===== src/rtl/noc_local_injector.sv =====
// Local injection port for a mesh node: buffers core requests in a small FIFO
// and emits them as flits when the router's local input port can take them.
module noc_local_injector #(
  parameter int NODE_ID     = 0,
  parameter int FIFO_DEPTH  = 4,
  parameter int STALL_LIMIT = 255
) (
  input  logic        clk,
  input  logic        rst,
  input  logic        req_valid,
  output logic        req_ready,
  input  logic [3:0]  req_dest,
  input  logic [7:0]  req_payload,
  input  logic        local_full,
  output logic [16:0] data_o,
  output logic [15:0] inj_count,
  output logic [7:0]  self_drop_count,
  output logic        stall_err
);

  // state   | meaning
  // IDLE    | FIFO empty, nothing to send
  // SEND    | popping one flit per edge while local_full is low
  // BLOCKED | router full; holding the head and counting stall cycles
  localparam logic [1:0] IDLE    = 2'd0;
  localparam logic [1:0] SEND    = 2'd1;
  localparam logic [1:0] BLOCKED = 2'd2;

  localparam int AW = (FIFO_DEPTH > 1) ? $clog2(FIFO_DEPTH) : 1;
  localparam int CW = (STALL_LIMIT > 1) ? $clog2(STALL_LIMIT + 1) : 1;
  localparam logic [3:0]    SRC   = 4'(NODE_ID);
  localparam logic [CW-1:0] LIMIT = CW'(STALL_LIMIT);

  logic [11:0]   mem [FIFO_DEPTH];
  logic [AW:0]   wr_ptr, rd_ptr;
  logic [1:0]    state, state_nxt;
  logic [CW-1:0] stall_cnt;
  logic          ready_en;
  logic          empty, full, accept, self_hit, push, pop;
  logic [11:0]   head;

  assign empty     = (wr_ptr == rd_ptr);
  assign full      = (wr_ptr[AW] != rd_ptr[AW]) && (wr_ptr[AW-1:0] == rd_ptr[AW-1:0]);
  // ready_en holds req_ready low until the first edge after reset release
  assign req_ready = ready_en & ~full;
  assign accept    = req_valid & req_ready;
  assign self_hit  = (req_dest == SRC);
  assign push      = accept & ~self_hit;
  assign pop       = (state == SEND) & ~empty & ~local_full;
  assign head      = mem[rd_ptr[AW-1:0]];

  always_comb begin
    state_nxt = state;
    case (state)
      IDLE:    if (!empty) state_nxt = local_full ? BLOCKED : SEND;
      SEND: begin
        if (empty)           state_nxt = IDLE;
        else if (local_full) state_nxt = BLOCKED;
      end
      BLOCKED: if (!local_full) state_nxt = empty ? IDLE : SEND;
      default: state_nxt = IDLE;
    endcase
  end

  always_ff @(posedge clk) begin
    if (push) mem[wr_ptr[AW-1:0]] <= {req_dest, req_payload};
  end

  always_ff @(posedge clk or negedge rst) begin
    if (!rst) begin
      state           <= IDLE;
      wr_ptr          <= '0;
      rd_ptr          <= '0;
      ready_en        <= 1'b0;
      data_o          <= '0;
      inj_count       <= '0;
      self_drop_count <= '0;
      stall_cnt       <= '0;
      stall_err       <= 1'b0;
    end else begin
      state    <= state_nxt;
      ready_en <= 1'b1;
      if (push) wr_ptr <= wr_ptr + (AW+1)'(1);
      if (pop) begin
        rd_ptr    <= rd_ptr + (AW+1)'(1);
        data_o    <= {1'b1, head[11:8], SRC, head[7:0]};
        inj_count <= inj_count + 16'd1;
      end else begin
        data_o <= '0;
      end
      if (accept && self_hit && self_drop_count != 8'hFF)
        self_drop_count <= self_drop_count + 8'd1;
      if (state == BLOCKED && state_nxt == BLOCKED) begin
        if (stall_cnt != LIMIT) stall_cnt <= stall_cnt + CW'(1);
      end else begin
        stall_cnt <= '0;
      end
      if (stall_cnt == LIMIT) stall_err <= 1'b1;
    end
  end

endmodule


===== config.mk =====
export PLATFORM = ihp-sg13g2
export DESIGN_NAME = noc_local_injector
export DESIGN_NICKNAME = d
export VERILOG_FILES = /design/src/rtl/noc_local_injector.sv
export SDC_FILE = /design/constraint.sdc
export NUM_CORES = 1
export LEC_CHECK = 0
export ABC_CLOCK_PERIOD_IN_PS = 1400
export BUFFER_PORTS_ARGS = -buffer_cell sg13g2_buf_2
export CORE_MARGIN = 20
export CORE_UTILIZATION = 50
export CTS_CLUSTER_DIAMETER = 50
export DETAILED_ROUTE_END_ITERATION = 8
export GPL_TIMING_DRIVEN = 0
export PLACE_DENSITY = 0.8
export SLEW_MARGIN = 20
export SYNTH_ARGS = -nofsm -noshare
export SYNTH_HDL_FRONTEND = slang
export SYNTH_SLANG_ARGS = --single-unit

===== constraint.sdc =====
create_clock -name clk -period 1.4 [get_ports clk]
set_input_delay 0.14 -clock clk [delete_from_list [all_inputs] [get_ports clk]]
set_output_delay 0.14 -clock clk [all_outputs]
set_load 0.01 [all_outputs]

---- Word level (Yosys, flattened, before mapping) ----
Memory sizes are Yosys's and may differ from the RTL's.
Index checks and enable logic that the tools add are counted.
W data, S select, Z words.
cells by class
  muxes and demuxes ....................... 12
  bitwise operators ....................... 9
  reduce and logical (&&, ||, !) cells .... 6
  equality and inequality tests ........... 10
  $add $sub $neg .......................... 5
operator list
  cell                     count
  $mux W17                 1
  $add A16 B1 Y16 const B  1
  $add A8 B1 Y8 const B    2
  $mux W8                  2
  $ne A8 B8 Y1 const B     2
  $mux W2                  5
  $eq A8 B8 Y1 const B     1
  $add A3 B1 Y3 const B    2
  $pmux W2 S3              1
  $and A1 B1 Y1            5
  $eq A2 B2 Y1 const B     2
  $logic_and A1 B1 Y1      4
  $logic_not A4 Y1         1
  $not A1 Y1               4
  $eq A3 B3 Y1             1
  $mux W1                  3
  $eq A2 B1 Y1 const B     1
  $eq A2 B2 Y1             1
  $logic_not A2 Y1         1
  $ne A2 B1 Y1 const B     1
  $ne A1 B1 Y1             1
word-level totals
  input port bits ......................... 16
  flip-flop bits (word level) ............. 59
  memories ................................ 1
  output and inout bits ................... 43
  word-level logic and storage cells ...... 52
  memory bits (writable) .................. 48
memories
  memory  words  width  rd ports  clocked after Yosys merged registers in  write ports  line  RTL
  mem     4      12     1         0                                        1            34    logic [11:0] mem [FIFO_DEPTH];

---- Depth between registers and ports, before layout ----
Gate-level depths: netlist (run 1).
  word-level depth ........................ 8
  mapped depth ............................ 7
  gate-level depth less buffers ........... 4

---- Worst setup path before layout (run 1) ----
Ideal clock, no wire load.
  path kind ............................... register to register
  start point ............................. register rd_ptr[0]
  end point ............................... memory mem[3][10]
  setup time .............................. 0.122 ns
  path buffers ............................ 3
  clock period less this slack ............ 1.172 ns
  cell stages (with the launch flop) ...... 8
  arrival time ............................ 1.051 ns
  setup slack ............................. 0.228 ns
  data required time ...................... 1.278 ns
  cells stage by stage .................... dfrbpq_1 > buf_16 > xnor2_1 > nand3_1 > nand4_1 > buf_2 > buf_8 > mux2_1
on the way
  cells in the longest elaborated chain, start to end .. 8
ends and longest elaborated chain
  element                        line  RTL
  start, declared                35    logic [AW:0] wr_ptr, rd_ptr;
  start signal, assigned         85    rd_ptr <= rd_ptr + (AW+1)'(1);
  $eq A2 B2 Y1                   43    assign full = (wr_ptr[AW] != rd_ptr[AW]) && (wr_ptr[AW-1:0] == rd_ptr[AW-1:0]);
  $logic_and A1 B1 Y1            43
  $not A1 Y1                     45    assign req_ready = ready_en & ~full;
  $and A1 B1 Y1                  45
  $and A1 B1 Y1                  46    assign accept = req_valid & req_ready;
  $and A1 B1 Y1                  48    assign push = accept & ~self_hit;
  $mux W1                        66    if (push) mem[wr_ptr[AW-1:0]] <= {req_dest, req_payload};
  $mux W1 (implied by the code)  66
  end, declared                  34
Every way passes these cells.

---- Final worst setup path (run 1) ----
  start point ............................. register rd_ptr[0]
  end point ............................... output port req_ready
on the way
  cells in the longest elaborated chain, start to end .. 4
ends and longest elaborated chain
  element              line  RTL
  $eq A2 B2 Y1         43
  $logic_and A1 B1 Y1  43
  $not A1 Y1           45
  $and A1 B1 Y1        45
  end, declared        11    output logic req_ready,
Every way passes these cells.

==> flow_summary.ini, run 1 <==
[pwr]
combPwrFrac_pct = 24.3
clockPowerShare_pct = 16.6
p_leak_nw = 438
internal_power_mw = 7.66
p_total_mw = 9.69
ir_drop_mv = 21.3
power.density_nw_per_um2 = 959
seqPwrFrac_pct = 59.2
switching_share_pct = 20.9
switching_power_mw = 2.03

[clocking]
clock_sinks = 103
numCtsBuffers = 17
cts_max_level = 4
path_clk_slew_ns = 0.04
cts_tree = built
clk_latency_ns = 0.35
cts_buffer_depth = 2
clockRootBuffer = buf_4

[status]
violations = fanout limit
status = complete, but fails checks

[placed_design]
gp_congestion = 0.491
placedCellCount = 465
dpl.hpwl_um = 10400
post_dp_cell_area_um2 = 9280
port_buffers = 54

[routing]
ant_nets = 0
drt_iter0_drc = 163
drt_pass1_iterations = 4
drc = 0
drt-metal2-wl_um = 8250
wl_um = 14300
dr_total_vias = 2960
metal3WireLength_um = 5790
avgRoutedWirePerCell_um = 27.6
dr_wl_metal4_um = 261
via_per_inst = 5.71

[critical_path]
arrival_ns = 1.26
worstSetupPathType = reg2out
cp_top_family = buffers and inverters
worst-path-buf-inv = 4
reg2regPathDepth = 8
worst_path_largest_cell_delay_ns = 0.20
path_depth = 7
slowest_stage = dfrbpq_2
rr_startpoint = rd_ptr[0]
cp_cell_sequence = buf_16 -> xnor2_1 -> nand3_1 -> buf_2 -> buf_1 -> and2_1 -> buf_2
cp_max_fo = 7
required_ns = 1.26
endpoint_kind = output pin
critPathLaunchType = register
crit_path_start = rd_ptr[0]
cpMostUsedCell = buf_2

[final_layout]
final_layout_size_suffix_gt1_share_pct = 18.3
layout.nets = 527
final_area_um2 = 10100
finalNonFillerCells = 518
areaGrowthSynthToFinish_pct = 21.9
n_antenna_cell = 0
fill_cells = 754
final_common_cell = dfrbpq_1
final_cell_mix = dfrbpq_1 (101), buf_2 (60), tiehi (49)

[yosys]
mappedNetlistArea_um2 = 8280
ys_seq_elements = 103
synthFlopType = dfrbpq_1
synth_cell_types = 30
yosys_warnings = 1
syn_inst = 341
yosysSeqAreaShare_pct = 60.9
synth_area_per_cell_um2 = 24.3

[sta]
finalCriticalPeriod_ns = 1.40
slew_violations = 0
slew_headroom_pct = 82.6
finalSetupViolations = 0
worst_pin_slew_ns = 0.437
max_freq_mhz = 717
drv_fanout = 1
rsz0062_at_grt = yes
hold_viol_final = 0
final.period_utilization_pct = 99.7
clock_skew_ns = 0.00815

[die]
core_area_um2 = 16000
row_count = 33
start_util_pct = 51.8
die_area_um2 = 28500
dieHeight_um = 169
chipWidth_um = 169
taps = 0
io_pins = 59

[min_path]
hold_path_class = in2reg
hp-start = req_dest[2]
hold_depth = 2

[flow_run]
maxCapViolations = 0

[global_routing]
grt.overflow.total = 0
grt_pass1_vias = 3139
track_usage_pct = 6.91
grt_first_pass_wirelength_um = 21900
grt_antenna_before_repair = 0
grt_max_degree = 17
[state kept, by name, indices dropped and copies added, names as in the netlist, 2 cells and up]
signal           cells
data_o              13
inj_count           16
mem                 48
rd_ptr               3
self_drop_count      8
stall_cnt            8
state                2
wr_ptr               3
[through the flow]
stage	setup TNS, ns	worst slack [ns]	hold slack, ns	utilization [%]
finish	0	0.00454	0.0159	63.2
global route	-0.0721	-0.0680	0.00110	63.2
global placement	0	0.0646	0.270	57.2
floorplan	0	0.228	0.227	-
detailed placement	-7.57	-0.236	0.275	58.1
CTS	0	0.000498	0.00164	61.7
[worst register-to-register path, stage by stage, from the launching register on]
cell and delay, ns:
dfrbpq_2 0.20, buf_16 0.08, xnor2_1 0.10, nand3_1 0.08
buf_1 0.12, and4_2 0.23, buf_8 0.10, buf_4 0.13
mux2_1 0.19
[cell families after synthesis]
group,after synthesis,share of synthesized area [%]
compound gates,7,0.767
simple gates,106,12.5
xor+xnor,32,5.61
mux,60,16.0
flops,103,60.9
other cells,2,0.175
buf+inv,31,3.99
[power groups by stage]
stage | registers [mW] | logic [mW] | clock network [mW]
2_1_floorplan | 5.67 | 1.66 | 0
3_3_place_gp | 5.73 | 2.11 | 0
3_5_place_dp | 5.77 | 2.22 | 0
4_1_cts | 5.73 | 2.31 | 1.63
5_1_grt | 5.81 | 2.52 | 1.75
6_report | 5.73 | 2.35 | 1.60
[cell type report]
| class | count | area [µm²] | share of cell area, % |
|---|---|---|---|
| clock buffers | 17 | 392 | 3.88 |
| inverters | 10 | 54.4 | 0.539 |
| repair buffers | 101 | 1000 | 9.94 |
| flip-flops and latches | 103 | 5050 | 50.0 |
| plain buffers | 20 | 269 | 2.66 |
| tie cells | 53 | 385 | 3.81 |
| clock inverters | 9 | 49.0 | 0.485 |
| multi-input cells | 205 | 2900 | 28.7 |
[Yosys cell counts (2+ instances only)]
library cell / count / area (µm²)
dfrbpq_1: 103 / 5050
mux2_1: 48 / 871
xnor2_1: 26 / 377
nand4_1: 17 / 185
buf_1: 13 / 94.3
mux4_1: 12 / 457
nand2_1: 12 / 87.1
nor2b_1: 12 / 109
nor3_1: 11 / 99.8
inv_1: 10 / 54.4
nand3_1: 10 / 90.7
nor2_1: 10 / 72.6
and2_1: 9 / 81.6
nor4_1: 8 / 87.1
a21oi_1: 6 / 54.4
xor2_1: 6 / 87.1
and4_1: 5 / 72.6
buf_8: 5 / 118
and3_1: 3 / 38.1
or2_1: 3 / 27.2
and3_2: 2 / 25.4
buf_2: 2 / 18.1
[timing repair]
item | CTS | global route
setup buffers | 8 | 5
endpoints found under the hold margin | 4 | 24
resized for setup | 9 | 5
setup endpoints to repair | 41 | 39
gates cloned | 0 | 0
pin swaps | 3 | 3
hold buffers | 3 | 12
[layer usage]
layer   share of wire [%]  GRT usage, %  vias to the layer above
Metal1                  -             -                     1594
Metal3                 41          10.1                       52
Metal4                1.8             0                        0
Metal5                  0             0                        -
Metal2                 58          18.6                     1314
[worst paths after layout]
kind                                 end  slack, ns
min                           mem[1][10]       0.02
max reg2reg                    mem[0][8]       0.05
min in group asynchronous      stall_err       0.12
max in group asynchronous      data_o[0]       0.75
max                            req_ready      0.005
min reg2reg                inj_count[15]       0.28
Power figures use the tool's default switching activity.
==> run 2: changes to the inputs <==
CORE_ASPECT_RATIO = 0.6   (was not set)
==> flow_summary.ini, run 2 (synthesized netlist as in run 1, its figures left out) <==
[final_layout]
final_util_pct = 65.2
final_layout_size_suffix_gt1_share_pct = 19.0
final_common_cell = dfrbpq_1
areaGrowthSynthToFinish_pct = 23.1
fill_cells = 723
final_area_um2 = 10200
n_antenna_cell = 0
largest_reg_flops = 48
layout.nets = 510
final_cell_mix = dfrbpq_1 (102), buf_2 (60), tiehi (49)

[status]
status = complete, but fails checks
violations = fanout limit

[flow_run]
maxCapViolations = 0

[clocking]
clk_latency_ns = 0.30
path_clk_slew_ns = 0.03
cts_max_level = 4
clockRootBuffer = buf_8
cts_tree = built
numCtsBuffers = 17
clock_sinks = 103
cts_buffer_depth = 2

[critical_path]
cp_max_fo = 8
critPathLaunchType = register
worst_path_largest_cell_delay_ns = 0.23
cp_cell_sequence = buf_8 -> xnor2_1 -> nand3_1 -> buf_4 -> and4_2 -> buf_8 -> buf_4 -> mux2_1
worstSetupPathType = reg2reg
arrival_ns = 1.50
endpoint_kind = register
required_ns = 1.58
slowest_stage = and4_2

[routing]
avgRoutedWirePerCell_um = 28.6
ant_nets = 0
drt_pass1_iterations = 4
dr_total_vias = 2922
drt_iter0_drc = 134
via_per_inst = 5.83
wl_um = 14300
drc = 0

[global_routing]
use_metal3_pct = 12.3
globalRoute.busiestLayer = Metal2
grt_max_degree = 17
use_metal2_pct = 16.0
grt.overflow.total = 0
track_usage_pct = 7.01
grt_pass1_vias = 3272
gr-usage-metal4_pct = 0.0624
grt_antenna_before_repair = 0
grt_first_pass_wirelength_um = 22400

[placed_design]
gp_congestion = 0.493
post_dp_cell_area_um2 = 9290
port_buffers = 54
dpl.hpwl_um = 10800

[min_path]
hold_path_class = in2reg

[die]
start_util_pct = 52.9
io_pins = 59
taps = 0
die_area_um2 = 28800
dieHeight_um = 140
row_count = 25
core_area_um2 = 15600
chipWidth_um = 206

[sta]
final.period_utilization_pct = 94.3
slew_headroom_pct = 85.5
clock_skew_ns = 0.00561
slew_violations = 0
finalSetupViolations = 0
finalCriticalPeriod_ns = 1.32
hold_viol_final = 0
drv_fanout = 1
max_freq_mhz = 757
worst_pin_slew_ns = 0.364

[pwr]
power.density_nw_per_um2 = 1050
p_leak_nw = 415
ir_drop_mv = 14.5
p_total_mw = 10.7
==> run 2: cell types whose count changed in the layout (fill, tap and decap cells not counted), sizes merged <==
cell | previous run | this run
dlygate4sd3 | 15 | 0
buf | 123 | 121
==> run 2: final timing paths <==
path	startpoint	to	slack [ns]	depth (start not counted)
max	rd_ptr[1]	mem[0][3]	0.08	8
max in group asynchronous	rst	ready_en	0.60	4
min	local_full	state[1]	0.04	3
min reg2reg	inj_count[15]	inj_count[15]	0.28	1
max reg2reg	rd_ptr[1]	mem[0][3]	0.08	8
min in group asynchronous	rst	stall_err	0.17	2
==> run 2: routing by layer <==
layer | part of all wire [%] | up-vias | wire, µm
Metal5 | 0 | - | 0
Metal3 | 47 | 15 | 6750
Metal2 | 52 | 1347 | 7450
Metal1 | - | 1560 | -
Metal4 | 0.75 | 0 | 107
==> run 2: report_power, final <==
part	internal (mW)	total (mW)	switching, mW
registers	5.33	5.76	0.425
logic	1.42	2.32	0.898
clock network	1.73	2.59	0.856
==> run 2: metrics by stage <==
step	std cells	setup WS (ns)	hold WS [ns]	TNS, ns
global route	501	-0.00783	0.0187	-0.0159
global placement	446	0.0272	0.268	0
finish	501	0.0793	0.0394	0
floorplan	392	0.228	0.227	0
detailed placement	466	-0.292	0.278	-9.22
CTS	497	0.00446	0.0168	0
==> run 2: worst max-delay path: cells and delay by family (launching register included) <==
family / cells / cell delay [ns]
buf+inv: 4 / 0.43
simple gates: 2 / 0.30
flops: 1 / 0.18
mux: 1 / 0.18
xor+xnor: 1 / 0.13
==> run 2: layout make-up <==
type	instances	area, µm²	share of cell area, %
Sequential cell	103	5050	49.5
Multi-Input combinational cell	205	2900	28.4
Clock buffer	17	749	7.34
Timing Repair Buffer	83	744	7.29
Tie cell	53	385	3.77
Buffer	21	276	2.70
Inverter	10	54.4	0.534
Clock inverter	9	49.0	0.480
==> run 2: repair_timing <==
| action | CTS | global route |
|---|---|---|
| hold buffers | 0 | 0 |
| gates resized for setup | 8 | 5 |
| hold endpoints to repair | 0 | 0 |
| pin swaps | 2 | 1 |
| endpoints found under the setup margin | 42 | 41 |
| setup buffers | 5 | 4 |
==> run 3: changes to the inputs <==
ABC_AREA = 1   (was not set)
==> flow_summary.ini, run 3 <==
[pwr]
internal_power_mw = 8.06
p_total_mw = 10.6
switching_power_mw = 2.50
power.density_nw_per_um2 = 973
seqPwrFrac_pct = 53.2
combPwrFrac_pct = 22.4
clockPowerShare_pct = 24.4
switching_share_pct = 23.7
ir_drop_mv = 11.0
p_leak_nw = 382

[clocking]
cts_buffer_depth = 2
postCtsHoldBufs = 0
numCtsBuffers = 17
cts_tree = built
clk_latency_ns = 0.30
clockRootBuffer = buf_8
cts_max_level = 4
path_clk_slew_ns = 0.03
clock_sinks = 103

[final_layout]
final_layout_size_suffix_gt1_share_pct = 24.2
layout.nets = 650
finalNonFillerCells = 641
largest_reg_flops = 48
final_cell_mix = dfrbpq_1 (93), buf_1 (64), buf_2 (60)
final_common_cell = dfrbpq_1
n_antenna_cell = 0
areaGrowthSynthToFinish_pct = 33.8
fill_cells = 674

[routing]
wl_um = 16900
avgRoutedWirePerCell_um = 26.4
ant_nets = 0
drc = 0
drt_iter0_drc = 183
via_per_inst = 5.68
drt_pass1_iterations = 4
dr_total_vias = 3643

[placed_design]
dpl.hpwl_um = 11800
gp_congestion = 0.510
port_buffers = 54
placedCellCount = 569
dp_slack_ns = -0.126

[sta]
final.period_utilization_pct = 101
slew_headroom_pct = 85.1
clock_skew_ns = 0.0128
finalSetupViolations = 1
worst_slack_ns = -0.00833
rsz0062_at_grt = yes
slew_violations = 0
whs_ns = 0.0360
hold_viol_final = 0
max_freq_mhz = 710
drv_fanout = 1
finalCriticalPeriod_ns = 1.41
worst_pin_slew_ns = 0.373

[yosys]
synth_area_per_cell_um2 = 18.5
synth_cell_types = 28
ys_seq_elements = 103
synth_area_leaders = dfrbpq_1 (62%), nand2_1 (5.9%), o21ai_1 (5.8%)
mappedNetlistArea_um2 = 8110
synthFlopType = dfrbpq_1
yosysSeqAreaShare_pct = 62.2
yosys.area.top_type_share_pct = 62.2
synth_top_cells_by_count = dfrbpq_1 (103), nand2_1 (66), o21ai_1 (52), inv_1 (34), nand2b_1 (28)
yosysMostFrequentCell = dfrbpq_1
yosys_warnings = 1
yosys.area.top_type = dfrbpq_1
syn_inst = 438

[critical_path]
cp_cell_sequence = xnor2_1 -> nor2_2 -> nor2b_2 -> and2_1 -> nand2_2 -> nor2_2 -> nand2_2 -> buf_8 -> buf_16 -> o21ai_1
critPathLaunchType = register
endpoint_kind = register
worst-path-buf-inv = 2
cp_max_fo = 8
required_ns = 1.56
worst_path_largest_cell_delay_ns = 0.20
rr_startpoint = rd_ptr[2]
cp_top_family = simple AND/OR/NAND/NOR gates
slowest_stage = dfrbpq_2
worstSetupPathType = reg2reg
crit_path_start = rd_ptr[2]
arrival_ns = 1.57

[die]
die_area_um2 = 28300
core_area_um2 = 15500
dieHeight_um = 139
taps = 0
start_util_pct = 52.3
io_pins = 59
row_count = 25
chipWidth_um = 204

[global_routing]
grt_antenna_before_repair = 0
track_usage_pct = 7.73
grt_pass1_vias = 3678
grt.overflow.total = 0
grt_max_degree = 17
grt_first_pass_wirelength_um = 24800

[min_path]
hp-start = local_full
hold_path_class = in2reg

[flow_run]
maxCapViolations = 0

[status]
status = complete, but fails checks
violations = fanout limit, setup timing
[run 3: repair_timing]
item | CTS | global route
setup endpoints to repair | 57 | 75
resized for setup | 35 | 53
pin swaps | 10 | 24
setup buffers | 26 | 26
[run 3: cells by family (layout without fill, tap and decap cells)]
logic type | count (synthesis) | in the layout | synth area share, %
compound gates | 90 | 90 | 10.4
xor+xnor | 28 | 28 | 5.01
buf+inv | 58 | 210 | 5.66
flops | 103 | 103 | 62.2
other cells | 2 | 53 | 0.179
simple gates | 157 | 157 | 16.6
[run 3: path summary, 6_finish.rpt]
path	to	slack, ns	cells past startpoint
max reg2reg	mem[2][10]	-0.008	10
min	state[1]	0.04	3
min reg2reg	inj_count[15]	0.27	1
min in group asynchronous	data_o[5]	0.18	2
max in group asynchronous	wr_ptr[0]	0.79	4
max	mem[2][10]	-0.008	10
[run 3: final cells by class]
type                            count  area [µm²]  area share (%)
Sequential cell                   103        5060            46.7
Multi-Input combinational cell    275        2700            24.9
Timing Repair Buffer              127        1400            12.9
Clock buffer                       17         749            6.91
Tie cell                           53         385            3.55
Buffer                             21         299            2.76
Inverter                           36         205            1.89
Clock inverter                      9        49.0           0.452
[run 3: metal layers]
metal   share of wire (%)  GRT usage, %  vias up  routed length (µm)
Metal2                 52          18.9     1682                8760
Metal3                 45          12.7      101                7640
Metal5                  0             0        -                   0
Metal1                  -             -     1860                   -
Metal4                3.0             0        0                 513
[run 3: per-stage QoR]
step / util, % / cell area, µm² / setup TNS [ns]
6_report: 69.9 / 10900 / -0.00833
5_1_grt: 69.9 / 10900 / -1.63
4_1_cts: 67.1 / 10400 / -0.0243
3_5_place_dp: 59.1 / 9160 / -3.70
3_3_place_gp: 57.8 / 8970 / 0
2_1_floorplan: - / 8480 / 0
[run 3: power by group through the flow]
| stage | sequential [mW] | clock (mW) | combinational [mW] |
|---|---|---|---|
| 2_1_floorplan | 5.54 | 0 | 1.18 |
| 3_3_place_gp | 5.56 | 0 | 1.68 |
| 3_5_place_dp | 5.60 | 0 | 1.83 |
| 4_1_cts | 5.57 | 2.61 | 2.07 |
| 5_1_grt | 5.67 | 2.70 | 2.57 |
| 6_report | 5.61 | 2.58 | 2.36 |
[run 3: worst register-to-register path, stage by stage, from the launching register on]
cell and delay, ns:
dfrbpq_2 0.20, xnor2_1 0.18, nor2_2 0.07, nor2b_2 0.07, and2_1 0.12, nand2_2 0.08
nor2_2 0.10, nand2_2 0.16, buf_8 0.13, buf_16 0.08, o21ai_1 0.10
